==> src/rtl/rr_arbiter_4_if.sv <==
// Request/grant bundle between the four clients and the round-robin arbiter.
// Clients drive en/req through master; the arbiter answers through slave.
interface rr_arbiter_4_if;
  logic       en;
  logic [3:0] req;
  logic [3:0] gnt;
  logic [1:0] gnt_idx;
  logic       gnt_valid;
  logic       timeout;

  modport master (
    output en,
    output req,
    input  gnt,
    input  gnt_idx,
    input  gnt_valid,
    input  timeout
  );

  modport slave (
    input  en,
    input  req,
    output gnt,
    output gnt_idx,
    output gnt_valid,
    output timeout
  );
endinterface

==> src/rtl/rr_arbiter_4.sv <==
// Four-client round-robin arbiter with global enable and a maximum-hold timeout.
// Grants are registered one-hot; every release is followed by one idle cycle.
module rr_arbiter_4 #(
  parameter int HOLD_MAX = 16
) (
  input logic           clk,
  input logic           rst_n,
  rr_arbiter_4_if.slave bus
);

  typedef enum logic {
    IDLE  = 1'b0,
    GRANT = 1'b1
  } state_e;

  localparam logic       HOLD_EN   = (HOLD_MAX != 0);
  localparam logic [7:0] HOLD_LAST = (HOLD_MAX == 0) ? 8'd0 : 8'(HOLD_MAX - 1);

  state_e     state_q,     state_d;
  logic [1:0] ptr_q,       ptr_d;
  logic [1:0] cur_q,       cur_d;
  logic [7:0] hold_cnt_q,  hold_cnt_d;
  logic [3:0] gnt_q,       gnt_d;
  logic [1:0] gnt_idx_q,   gnt_idx_d;
  logic       gnt_valid_q, gnt_valid_d;
  logic       timeout_q,   timeout_d;

  logic [2:0] pick;
  logic       pick_vld;
  logic [1:0] pick_idx;
  logic [3:0] cur_mask;
  logic       cur_req;
  logic       others_req;
  logic       hold_expired;

  // Rotating-priority search starting at p; result is {found, index}.
  function automatic logic [2:0] rr_pick(input logic [3:0] r, input logic [1:0] p);
    logic [2:0] res;
    logic [1:0] idx;
    res = 3'b000;
    for (int k = 3; k >= 0; k--) begin
      idx = p + 2'(k);
      if (r[idx]) res = {1'b1, idx};
    end
    return res;
  endfunction

  function automatic logic [3:0] dec_2to4(input logic [1:0] idx);
    logic [3:0] oh;
    oh = 4'b0000;
    oh[idx] = 1'b1;
    return oh;
  endfunction

  function automatic logic [7:0] sat_inc8(input logic [7:0] v);
    return (v == 8'hFF) ? v : v + 8'd1;
  endfunction

  assign pick         = rr_pick(bus.req, ptr_q);
  assign pick_vld     = pick[2];
  assign pick_idx     = pick[1:0];
  assign cur_mask     = dec_2to4(cur_q);
  assign cur_req      = |(bus.req & cur_mask);
  assign others_req   = |(bus.req & ~cur_mask);
  assign hold_expired = HOLD_EN && (hold_cnt_q == HOLD_LAST);

  always_comb begin
    state_d     = state_q;
    ptr_d       = ptr_q;
    cur_d       = cur_q;
    hold_cnt_d  = hold_cnt_q;
    gnt_d       = gnt_q;
    gnt_idx_d   = gnt_idx_q;
    gnt_valid_d = gnt_valid_q;
    timeout_d   = 1'b0;

    case (state_q)
      IDLE: begin
        gnt_d       = 4'b0000;
        gnt_valid_d = 1'b0;
        if (bus.en && pick_vld) begin
          state_d     = GRANT;
          gnt_d       = dec_2to4(pick_idx);
          gnt_idx_d   = pick_idx;
          gnt_valid_d = 1'b1;
          cur_d       = pick_idx;
          ptr_d       = pick_idx + 2'd1;
          hold_cnt_d  = 8'd0;
        end
      end

      GRANT: begin
        // A dropping request wins over an expiring hold: no timeout then.
        if (!cur_req) begin
          state_d     = IDLE;
          gnt_d       = 4'b0000;
          gnt_valid_d = 1'b0;
        end else if (hold_expired && others_req) begin
          state_d     = IDLE;
          gnt_d       = 4'b0000;
          gnt_valid_d = 1'b0;
          timeout_d   = 1'b1;
        end else begin
          hold_cnt_d  = sat_inc8(hold_cnt_q);
        end
      end

      default: begin
        state_d     = IDLE;
        gnt_d       = 4'b0000;
        gnt_valid_d = 1'b0;
      end
    endcase
  end

  always_ff @(posedge clk or negedge rst_n) begin
    if (!rst_n) begin
      state_q     <= IDLE;
      ptr_q       <= 2'd0;
      cur_q       <= 2'd0;
      hold_cnt_q  <= 8'd0;
      gnt_q       <= 4'b0000;
      gnt_idx_q   <= 2'd0;
      gnt_valid_q <= 1'b0;
      timeout_q   <= 1'b0;
    end else begin
      state_q     <= state_d;
      ptr_q       <= ptr_d;
      cur_q       <= cur_d;
      hold_cnt_q  <= hold_cnt_d;
      gnt_q       <= gnt_d;
      gnt_idx_q   <= gnt_idx_d;
      gnt_valid_q <= gnt_valid_d;
      timeout_q   <= timeout_d;
    end
  end

  assign bus.gnt       = gnt_q;
  assign bus.gnt_idx   = gnt_idx_q;
  assign bus.gnt_valid = gnt_valid_q;
  assign bus.timeout   = timeout_q;

endmodule

==> src/flat_wrapper.sv <==
// flat-port wrapper written by rule: the top's interface ports become plain ports
module rr_arbiter_4_flat 
#(
  parameter int HOLD_MAX = 16
)
  (clk, rst_n, bus_en, bus_req, bus_gnt, bus_gnt_idx, bus_gnt_valid, bus_timeout);
  rr_arbiter_4_if bus_i ();
  input logic clk;
  input logic rst_n;
  input wire logic [$bits(bus_i.en)-1:0] bus_en;
  input wire logic [$bits(bus_i.req)-1:0] bus_req;
  output wire logic [$bits(bus_i.gnt)-1:0] bus_gnt;
  output wire logic [$bits(bus_i.gnt_idx)-1:0] bus_gnt_idx;
  output wire logic [$bits(bus_i.gnt_valid)-1:0] bus_gnt_valid;
  output wire logic [$bits(bus_i.timeout)-1:0] bus_timeout;
  assign bus_i.en = bus_en;
  assign bus_i.req = bus_req;
  assign bus_gnt = bus_i.gnt;
  assign bus_gnt_idx = bus_i.gnt_idx;
  assign bus_gnt_valid = bus_i.gnt_valid;
  assign bus_timeout = bus_i.timeout;
  rr_arbiter_4 #(.HOLD_MAX(HOLD_MAX)) u_core (.clk(clk), .rst_n(rst_n), .bus(bus_i));
endmodule
==> config.mk <==
export PLATFORM = asap7
export DESIGN_NAME = rr_arbiter_4_flat
export DESIGN_NICKNAME = d
export VERILOG_FILES = /design/src/rtl/rr_arbiter_4_if.sv /design/src/rtl/rr_arbiter_4.sv /design/src/flat_wrapper.sv
export SDC_FILE = /design/constraint.sdc
export NUM_CORES = 1
export LEC_CHECK = 0
export BUFFER_PORTS_ARGS = -buffer_cell BUFx2_ASAP7_75t_R
export CAP_MARGIN = 15
export CORE_MARGIN = 0.5
export CORE_UTILIZATION = 55
export CORNER = TC
export CTS_CLUSTER_DIAMETER = 30
export CTS_CLUSTER_SIZE = 20
export DETAILED_ROUTE_END_ITERATION = 10
export GPL_TIMING_DRIVEN = 0
export PLACE_DENSITY = 0.77
export SLEW_MARGIN = 20
export SYNTH_ARGS = -nofsm -noshare
export SYNTH_HDL_FRONTEND = slang
export SYNTH_SLANG_ARGS = --single-unit
==> constraint.sdc <==
# times in ps, capacitances in fF
create_clock -name clk -period 1030 [get_ports clk]
set_clock_uncertainty 5 [all_clocks]
set_input_delay 309 -clock clk [delete_from_list [all_inputs] [get_ports clk]]
set_output_delay 309 -clock clk [all_outputs]
set_load 2 [all_outputs]
Word-level counts from Yosys, hierarchy flattened --
Cells that the tools add are included.
Operators by class: reductions and logical operators 8, multiply operators 0, div/mod/pow operators 0, equality and inequality tests 7, add/subtract/negate cells 5, $lt $le $gt $ge 8, shift operators 0, bitwise operators 4, muxes and demuxes 35
Operators by type and width (count):
- $mux 8 | 4
- $lt 2x3->1 const B | 6
- $pmux 8 s2 | 1
- $mux 1 | 14
- $mux 3 | 4
- $mux 4 | 3
- $add 8x1->8 const B | 1
- $and 4x4->4 | 2
- $bmux 1 s2 | 4
- $eq 8x4->1 const B | 1
- $eq 8x8->1 const B | 1
- $pmux 4 s2 | 1
- $reduce_or 4->1 | 2
- $ne 2x2->1 const B | 3
- $add 2x1->2 const B | 2
- $add 2x2->2 const B | 2
- $demux 1 s2 | 2
- $ge 2x1->1 const B | 2
- $logic_and 1x1->1 | 4
- $not 4->4 | 1
- $pmux 1 s2 | 2
- $reduce_and 4->1 | 1
- $ne 3x3->1 const B | 1
- $ne 2x1->1 const B | 1
- other kinds (2) | 2
Word-level totals: bits in latches 0, RAM bits 0, memories 0, output and inout bits 8, register bits after elaboration 19, logic and storage cells 74, bits in read-only memories 0

Depth between registers and ports, before layout --
Gate-level depths: netlist (run 1).
depth after elaboration 13, gate-level depth with buffers 7, mapped depth without buffers 6

Least setup slack after synthesis (run 1) --
Ideal clock, no wire load.
path type input to register, start point in bus_req[1], end point reg u_core.hold_cnt_q[7], buffers on the path 1, path slack 482.0 ps, library setup time 28.0 ps, data arrival time 515.0 ps, data required time 997.0 ps, stages on the path 7, cell sequence BUFx2 -> OR2x2 -> OA21x2 -> OR4x1 -> AO21x1 -> OR4x1 -> OAI21x1
On the way: word-level cells in the longest chain between the ends 9, elaborated cells on any way between the ends 22, those cells by class eq/ne: 3; mux: 12; bitwise: 2; reduce/logical: 5
RTL lines:
- from (decl) | RTL line flat_wrapper.sv:11 | input wire logic [$bits(bus_i.req)-1:0] bus_req;
- $bmux 1 s2 | RTL line rr_arbiter_4.sv:43 | if (r[idx]) res = {1'b1, idx};
- $mux 1 (not written as such) | RTL line rr_arbiter_4.sv:43
- $mux 3 (4 in series) | RTL line rr_arbiter_4.sv:43
- $logic_and 1x1->1 | RTL line rr_arbiter_4.sv:81 | if (bus.en && pick_vld) begin
- $ne 2x1->1 (no line)
- $reduce_and 4->1 (no line) (*)
- to (signal assigned) | RTL line rr_arbiter_4.sv:130 | hold_cnt_q <= hold_cnt_d;
- to (decl) | RTL line rr_arbiter_4.sv:22 | logic [7:0] hold_cnt_q, hold_cnt_d;
Mark *: on every way between the ends. The rest lies on a longest branch, timed or not. The select of a mux whose other input is x is not followed. A chain may end at the register's enable or synchronous reset.

Final worst setup path (run 1) --
start point in bus_req[1], end point reg u_core.hold_cnt_q[6]
The elaborated chain is that of the path after synthesis.

==> results of run 1 <==
cells in the final DEF (no fill, tap or decap), types with 2 or more instances in the layout:
cell type,synthesis,routed
TIEHIx1,1,19
OR3x1,7,7
AO221x1,2,2
AND2x2,6,6
DFFASRHQNx1,19,19
OA211x2,2,2
AO32x1,2,2
AO21x1,8,8
INVx1,26,26
OAI22x1,2,2
AOI21x1,5,5
NAND2x1,7,7
OA21x2,3,3
AND3x1,4,4
OR4x1,4,4
OR2x2,2,2
AO221x2,5,5
NOR2x1,6,6
BUFx2,4,20
OAI21x1,4,4
synth_stat cells (all sizes together):
library cell and number:
OA211 2, AO221 7, NAND2 7, AOI21 5
AO32 2, AND2 6, AND4 1, OR2 2
OR3 7, TIEHI 1, OA21 3, AO21 8
OR4 4, INV 26, XOR2 1, OAI22 2
BUF 5, NAND3 1, OR5 1, AND5 1
NOR2 6, AND3 4, DFFASRHQN 19, OAI21 4
sequential cells by signal, indices dropped and copies added, names as in the netlist:
signal / flops
u_core.cur_q: 2
u_core.ptr_q: 2
u_core.bus.gnt_valid: 1
u_core.hold_cnt_q: 8
u_core.bus.gnt: 4
u_core.bus.timeout: 1
u_core.state_q: 1
layer usage:
| metal | share of wire | global-route usage | up-vias |
|---|---|---|---|
| M2 | 0.38 | 0.215 | 668 |
| M6 | 0 | 0 | 0 |
| M1 | - | - | 474 |
| M4 | 0.090 | 0.0211 | 12 |
| M3 | 0.49 | 0.173 | 71 |
| M5 | 0.029 | 0.0350 | 0 |
| M7 | 0 | 0 | - |
worst paths after layout:
| check | from | endpoint | slack [ps] | cells past startpoint |
|---|---|---|---|---|
| max reg2reg | u_core.hold_cnt_q[0] | u_core.hold_cnt_q[3] | 686 | 6 |
| min | u_core.bus.gnt[1] | u_core.bus.gnt[1] | 52 | 1 |
| max in group asynchronous | rst_n | u_core.ptr_q[1] | 735 | 1 |
| min reg2reg | u_core.bus.gnt[1] | u_core.bus.gnt[1] | 52 | 1 |
| min in group asynchronous | rst_n | u_core.cur_q[1] | 262 | 1 |
| max | bus_req[1] | u_core.hold_cnt_q[6] | 517 | 7 |
critical path: stages:
cell and delay (ps):
BUFx2 24, OR2x2 27, OA21x2 17, OR4x1 49, AOI21x1 38, AND5x1 48
AO221x2 23
power groups by stage:
stage | registers [mW] | logic [mW] | clock network [mW]
4_1_cts | 0.0325 | 0.0460 | 0.0107
3_3_place_gp | 0.0329 | 0.0454 | 0
3_5_place_dp | 0.0332 | 0.0458 | 0
6_report | 0.0326 | 0.0461 | 0.0103
2_1_floorplan | 0.0323 | 0.0384 | 0
5_1_grt | 0.0331 | 0.0481 | 0.0111
metrics by stage:
step,setup WS [ps],instances,total power [mW]
5_1_grt,514,199,0.0923
6_report,517,199,0.0889
3_5_place_dp,468,195,0.0790
2_1_floorplan,482,143,0.0707
3_3_place_gp,471,195,0.0782
4_1_cts,518,199,0.0892
logic make-up after synthesis:
logic type                Yosys count  synth area share
DFF                                19             0.434
AOI/OAI and AO/OA                  33             0.236
buffers and inverters              31            0.0932
other                               1           0.00264
and+or+nand+nor                    40             0.224
xor gates and xnor gates            1           0.00967
area by class of cell:
cell class              count  area (um^2)  share of cell area
multi-input cells          74         7.79               0.395
flip-flops and latches     19         7.20               0.366
well taps                  40         1.17              0.0592
inverters                  26         1.14              0.0577
repair buffers             12        0.875              0.0444
tie cells                  19        0.831              0.0422
plain buffers               5        0.408              0.0207
clock buffers               4        0.292              0.0148
==> flow_summary.yaml, run 1 <==
synth:
  yosys.area.top_type_share: 0.434
  avgSynthCellArea_um2: 0.133
  yosysTopAreaCell: "DFFASRHQNx1"
  ys_ff_latch: 19
  synthCells: 125
  synth_seq_area_share: 0.434
  yosysUniqueCellTypes: 26
  synth_area_leaders: "DFFASRHQNx1, INVx1, AO221x2"
  netlist_area_um2: 16.6
  yosysWarnings: 1
sta:
  max_freq_mhz: 1950
  hold_ws_ps: 52.1
  period_needed_ps: 513
  finalSetupViolations: 0
  hold_violations: 0
  tns_ps: 0
  slew-limit-headroom: 0.746
  tightest_slew_ps: 81.1
  finalMaxSlewViolations: 0
  rsz0062_at_grt: "false"
  finalCritPeriodShare: 0.498
clocking:
  cts_setup_buffers: 0
  clock-sinks: 19
  cts-resized-gates: 0
  cts_hold_buf: 0
  cts_tree: "built"
  cts_inserted_buffers: 3
  clk_latency_ps: 45
  root_buffer: "BUFx2"
  clk_pin_slew_worst_paths_ps: 30
  cts_htree_levels: 1
  cts_max_path_buffers: 2
placement:
  place.gp.congestion: 0.511
  hpwlAfterDp_um: 211
  port_buffers: 12
  dpl_cell_area_um2: 19.4
detailed_routing:
  vias_per_cell: 6.16
  via_count: 1225
  drtIter0Drc: 40
  dr_wl_m3_um: 137
  routedWlPerCell_um: 1.39
  dr.pass1.iters: 2
  wl_m4_um: 25
  routed_wl_um: 277
  m2_length_um: 106
  drc: 0
  ant_nets: 0
finish:
  fin_util: 0.676
  postLayoutCellArea_um2: 19.7
  num_antenna_cells: 0
  fin_nets: 167
  area_delta_synth_final_pct: 18.8
  drive_gt1_frac: 0.258
  fillers: 152
power_and_ir_drop:
  internal-power_mw: 0.0514
  power_frac_comb: 0.518
  clkPwrFrac: 0.116
  swShare: 0.422
  power.switching_mw: 0.0375
  p_leak_nw: 12.5
  cellPowerDensity_nw_per_um2: 4510
  max-vdd-ir-drop_v: 0.00189
  power_frac_seq: 0.366
run_status:
  outcome: "finished clean"
setup_path:
  critPathLaunchType: "primary input"
  path_max_fanout: 8
  worstPathRequired_ps: 1054
  worstSetupEndpointType: "flip-flop"
  path_class: "primary input to flip-flop"
  arrival_ps: 537
grt:
  grt_pass1_wl_um: 475
  grt_start_max_net_pins: 20
  gr-total-overflow: 0
  gr-usage-all-layers: 0.0895
  grt_pass1_vias: 1141
die:
  dieWidth_um: 6.49
  num_io_pins: 15
  core_area_um2: 29.2
  num_rows: 20
  dieArea_um2: 42.1
  die_h_um: 6.49
  start_util: 0.568
flow_run:
  drv_cap: 0
worst_hold_path:
  hold_class: "flip-flop to flip-flop"
Note: power is estimated with default switching activity, not from simulation.
==> run 2: changes to the inputs <==
Settings changed: ABC_AREA from default to 1, CORE_UTILIZATION 55 to 54, PLACE_DENSITY 0.77 to 0.78.
Clock period 1030 ps to 430 ps, I/O delays scaled along.
==> flow_summary.yaml, run 2 <==
clocking:
  cts_max_path_buffers: 2
  cts_htree_levels: 1
  cts_tree: "built"
  cts-resized-gates: 0
  root_buffer: "BUFx2"
  clk_latency_ps: 47
  cts_inserted_buffers: 3
  cts_hold_buf: 0
  cts_setup_buffers: 0
  clk_pin_slew_worst_paths_ps: 32
  clock-sinks: 19
power_and_ir_drop:
  power_frac_comb: 0.664
  swShare: 0.533
  internal-power_mw: 0.158
  power_frac_seq: 0.238
  p_leak_nw: 17.8
  power.switching_mw: 0.180
  max-vdd-ir-drop_v: 0.00419
  cellPowerDensity_nw_per_um2: 13000
  clkPwrFrac: 0.098
sta:
  tightest_slew_ps: 87.7
  period_needed_ps: 343
  hold_violations: 0
  finalCritPeriodShare: 0.799
  finalMaxSlewViolations: 0
  max_freq_mhz: 2910
  tns_ps: 0
  slew-limit-headroom: 0.726
  rsz0062_at_grt: "false"
  finalSetupViolations: 0
placement:
  dpl_cell_area_um2: 25.5
  hpwlAfterDp_um: 301
  place.gp.congestion: 0.518
  port_buffers: 14
grt:
  grt_pass1_vias: 1548
  grt_start_max_net_pins: 20
  grt_pass1_wl_um: 654
  gr-usage-all-layers: 0.0896
  gr-total-overflow: 0
synth:
  yosys-top-cells-count: "NAND2x1, OAI21x1, INVx1, DFFASRHQNx1, NOR2x1"
  yosys.area.top_type_share: 0.322
  synthCells: 182
  synth_compound_area_frac: 0.243
  ys.flop_type: "DFFASRHQNx1"
  synthSimpleGateAreaFrac: 0.320
  synth_area_leaders: "DFFASRHQNx1, OAI21x1, NAND2x1"
  synth_comb_area_leader: "simple AND/OR/NAND/NOR gates"
  async_flop_share: 1.00
  synth_xor_area_frac: 0.0287
  yosysTopAreaCell: "DFFASRHQNx1"
  yosysWarnings: 1
  netlist_area_um2: 22.4
  synth_fa_ha_area_frac: 0
  avgSynthCellArea_um2: 0.123
  yosysUniqueCellTypes: 25
  ys_ff_latch: 19
  synth_seq_area_share: 0.322
setup_path:
  path_class: "primary input to flip-flop"
  crit_top_cell: "OAI21x1"
  ff2ff_path_depth: 10
  cp_slowest_stage_delay_ps: 34
  rrSetupSlack_ps: 95
  worstSetupStartpoint: "bus_req[3]"
  worstSetupEndpointType: "flip-flop"
  critPathLaunchType: "primary input"
  reg2reg_to: "u_core.hold_cnt_q[5]"
  path_max_fanout: 9
  worstPathRequired_ps: 453
  endpoint: "u_core.hold_cnt_q[1]"
  cpMaxStageDelayCell: "OR3x1"
  timing.rr.start: "u_core.hold_cnt_q[0]"
  worstPathCellList: "BUFx2 > INVx1 > OR3x1 > OAI21x1 > OAI21x1 > NOR2x2 > NOR2x2 > OR2x2 > BUFx6f > OAI21x1"
  arrival_ps: 366
detailed_routing:
  drc: 0
  vias_per_cell: 5.81
  drtIter0Drc: 22
  via_count: 1534
  routedWlPerCell_um: 1.40
  ant_nets: 0
  routed_wl_um: 370
  dr.pass1.iters: 2
die:
  dieArea_um2: 55.2
  start_util: 0.565
  num_io_pins: 15
  dieWidth_um: 7.43
  core_area_um2: 39.6
  die_h_um: 7.43
  num_rows: 23
finish:
  multi_input_area_um2: 13.2
  fillers: 222
  layout_common_cells: "NAND2x1, OAI21x1, INVx1"
  num_antenna_cells: 0
  largest_reg_flops: 8
  largest-register: "u_core.hold_cnt_q"
  register_area_um2: 7.20
  postLayoutCellArea_um2: 25.9
  area_delta_synth_final_pct: 16.0
  drive_gt1_frac: 0.211
  fin_nets: 226
run_status:
  outcome: "finished clean"
flow_run:
  drv_cap: 0
worst_hold_path:
  hold_class: "flip-flop to flip-flop"
[run 2: cell types whose count changed after synthesis, sizes merged, moves of 3 or more]
cell,change
NAND2,+27
OAI21,+27
NOR2,+17
AO221,-7
INV,+7
AO21,+5
OR3,-4
OR4,-4
AND3,-3
[run 2: critical path, delay by kind of cell]
family,cells,cell delay (ps)
compound gates,3,45
buf+inv,3,56
simple gates,4,132
[run 2: kinds of logic (layout without fill, tap and decap cells)]
| family | count (synthesis) | after routing |
|---|---|---|
| flip-flops | 19 | 19 |
| other | 1 | 19 |
| buffers and inverters | 36 | 54 |
| AO/OA/AOI/OAI | 50 | 50 |
| XOR/XNOR | 4 | 4 |
| AND/OR/NAND/NOR | 72 | 72 |
[run 2: power groups by stage]
stage	combinational, mW	sequential, mW	clock (mW)
floorplan	0.196	0.0795	0
global placement	0.219	0.0813	0
detailed placement	0.224	0.0817	0
CTS	0.225	0.0802	0.0337
global route	0.235	0.0812	0.0345
finish	0.224	0.0803	0.0331
[run 2: worst min-delay path by stage]
stage | depth (start not counted) | start | to | slack [ps]
finish | 2 | u_core.bus.gnt_valid | u_core.bus.gnt_valid | 62
global route | 2 | u_core.bus.gnt_valid | u_core.bus.gnt_valid | 65
CTS | 2 | u_core.bus.gnt_valid | u_core.bus.gnt_valid | 63
detailed placement | 2 | u_core.bus.gnt_valid | u_core.bus.gnt_valid | 64
global placement | 2 | u_core.bus.gnt_valid | u_core.bus.gnt_valid | 65
floorplan | 2 | u_core.bus.gnt_valid | u_core.bus.gnt_valid | 71
[run 2: final cells by class]
type / instances / share of cell area
tie cells: 19 / 0.0321
multi-input cells: 126 / 0.510
inverters: 33 / 0.0602
flip-flops and latches: 19 / 0.278
clock buffers: 4 / 0.0163
well taps: 46 / 0.0517
repair buffers: 14 / 0.0394
plain buffers: 3 / 0.0124
[run 2: metrics by stage]
| step | cells | power [mW] | util | setup WS, ps | hold slack, ps |
|---|---|---|---|---|---|
| global route | 264 | 0.351 | 0.655 | 78.0 | 65.0 |
| global placement | 260 | 0.300 | 0.644 | 38.5 | 64.8 |
| floorplan | 200 | 0.275 | - | 79.9 | 70.7 |
| detailed placement | 260 | 0.306 | 0.644 | 33.9 | 64.2 |
| CTS | 264 | 0.339 | 0.655 | 88.8 | 63.0 |
| finish | 264 | 0.338 | 0.655 | 86.5 | 62.4 |
[run 2: routing by layer]
metal  track usage  part of all wire  vias to the layer above  wire, um
M6               0                 0                        0         0
M2           0.205              0.39                      843       145
M1               -                 -                      624         -
M3           0.192              0.54                       57       198
M4          0.0221             0.054                       10        20
M5          0.0148             0.014                        0         5
M7               0                 0                        -         0
==> run 3: changes to the inputs <==
Clock period 430 ps to 300 ps, I/O delays scaled along.
==> flow_summary.yaml, run 3 (synthesis gave the netlist of run 2 again) <==
sta:
  tightest_slew_ps: 88.7
  period_needed_ps: 299
  finalSetupViolations: 0
  slew-limit-headroom: 0.723
  max_freq_mhz: 3340
  hold_violations: 0
  rsz0062_at_grt: "true"
  setup_slack_ps: 0.856
  finalCritPeriodShare: 0.997
  tns_ps: 0
  finalMaxSlewViolations: 0
placement:
  hpwlAfterDp_um: 293
  dp_slack_ps: -56.2
  place.gp.congestion: 0.521
  port_buffers: 14
  dp_cells: 260
finish:
  multi_input_area_um2: 13.4
  fin_nets: 240
  num_antenna_cells: 0
  fin_cells: 278
  drive_gt1_frac: 0.280
  largest_reg_flops: 8
  largest-register: "u_core.hold_cnt_q"
  area_delta_synth_final_pct: 22.2
  register_area_um2: 7.20
  layout_commonest_cell: "OAI21x1"
  fillers: 192
  layout_common_cells: "OAI21x1, NAND2x1, INVx1"
clocking:
  cts_inserted_buffers: 3
  cts_max_path_buffers: 2
  cts_tree: "built"
  clk_latency_ps: 47
  root_buffer: "BUFx2"
  clk_pin_slew_worst_paths_ps: 36
  clock-sinks: 19
  cts_hold_buf: 0
  cts_htree_levels: 1
detailed_routing:
  via_count: 1629
  routedWlPerCell_um: 1.41
  wl_m4_um: 27
  drtIter0Drc: 12
  dr_wl_m3_um: 211
  m2_length_um: 148
  routed.top_layer: "M5"
  ant_nets: 0
  routed_wl_um: 392
  vias_per_cell: 5.86
  dr.pass1.iters: 3
  drc: 0
die:
  num_io_pins: 15
  core_area_um2: 39.6
  dieArea_um2: 55.2
  num_rows: 23
  start_util: 0.565
  die_h_um: 7.43
  dieWidth_um: 7.43
setup_path:
  path_class: "flip-flop to flip-flop"
  arrival_ps: 338
  worstPathRequired_ps: 338
  worstPathCellList: "BUFx6f > XOR2x2 > OAI21x1 > NAND2x1 > OAI21x1 > NAND2x1 > OAI21x1 > NAND2x1 > OAI21x1"
  crit_top_cell: "OAI21x1"
  critPathLaunchType: "flip-flop"
  cp_slowest_stage_delay_ps: 85
  cpMaxStageDelayCell: "DFFASRHQNx1"
  path_max_fanout: 8
  worstSetupEndpointType: "flip-flop"
run_status:
  outcome: "finished clean"
flow_run:
  drv_cap: 0
power_and_ir_drop:
  max-vdd-ir-drop_v: 0.00656
  clkPwrFrac: 0.072
  internal-power_mw: 0.251
  swShare: 0.520
  cellPowerDensity_nw_per_um2: 19100
  power_frac_seq: 0.207
  power.switching_mw: 0.271
  p_leak_nw: 19.8
  power_frac_comb: 0.721
grt:
  gr-usage-all-layers: 0.0921
  grt_pass1_vias: 1583
  gr-total-overflow: 0
  grt_start_max_net_pins: 20
  grt_pass1_wl_um: 669
worst_hold_path:
  hold_class: "primary input to async pin"
run 3: cell count changes in the layout (fill, tap and decap cells not counted), sizes merged:
cell  previous run  this run
BUF             21        34
INV             33        34
run 3: path summary, 6_finish.rpt:
| path | slack (ps) | start | cells past startpoint | end |
|---|---|---|---|---|
| setup / recovery | 0.9 | u_core.ptr_q[0] | 9 | u_core.cur_q[0] |
| min in group clk | 62 | u_core.bus.gnt_valid | 2 | u_core.bus.gnt_valid |
| hold / removal | 39 | rst_n | 1 | u_core.bus.timeout |
| hold reg to reg | 62 | u_core.bus.gnt_valid | 2 | u_core.bus.gnt_valid |
| setup reg to reg | 0.9 | u_core.ptr_q[0] | 9 | u_core.cur_q[0] |
| max in group asynchronous | 223 | rst_n | 1 | u_core.cur_q[1] |
run 3: critical path: cells and delay by family (launching register included):
kind	cells	cell delay, ps
DFF	1	85
xor gates and xnor gates	1	39
buffers and inverters	1	33
and+or+nand+nor	3	62
AOI/OAI and AO/OA	4	68
run 3: metal layers:
layer	vias to the layer above	track usage
M6	0	0
M2	897	0.209
M3	69	0.198
M4	11	0.0280
M1	652	-
M7	-	0
M5	0	0.0101
run 3: what timing repair did:
| item | CTS | global route |
|---|---|---|
| endpoints found under the setup margin | 15 | 14 |
| pin swaps | 6 | 4 |
| resized for setup | 6 | 1 |
| setup buffers | 11 | 3 |
run 3: per-stage QoR:
stage | hold slack [ps] | power, mW | area, um^2 | util
final | 39.3 | 0.522 | 27.3 | 0.690
after global routing | 40.9 | 0.543 | 27.3 | 0.690
after CTS | 41.2 | 0.512 | 27.0 | 0.683
after detailed placement | 63.7 | 0.439 | 25.5 | 0.644
after global placement | 64.5 | 0.432 | 25.5 | 0.644
after floorplan | 63.8 | 0.395 | 23.1 | -
run 3: cell type report:
class	count	area share
clock buffers	3	0.00801
well taps	46	0.0491
multi-input cells	126	0.490
plain buffers	3	0.0139
clock inverters	1	0.00320
flip-flops and latches	19	0.264
tie cells	19	0.0304
repair buffers	28	0.0844
inverters	33	0.0577
run 3: power by group through the flow:
stage	Clock (mW)	Sequential [mW]	Combinational, mW
CTS	0.0379	0.108	0.366
global route	0.0397	0.109	0.394
finish	0.0374	0.108	0.377
global placement	0	0.117	0.315
floorplan	0	0.114	0.281
detailed placement	0	0.117	0.321
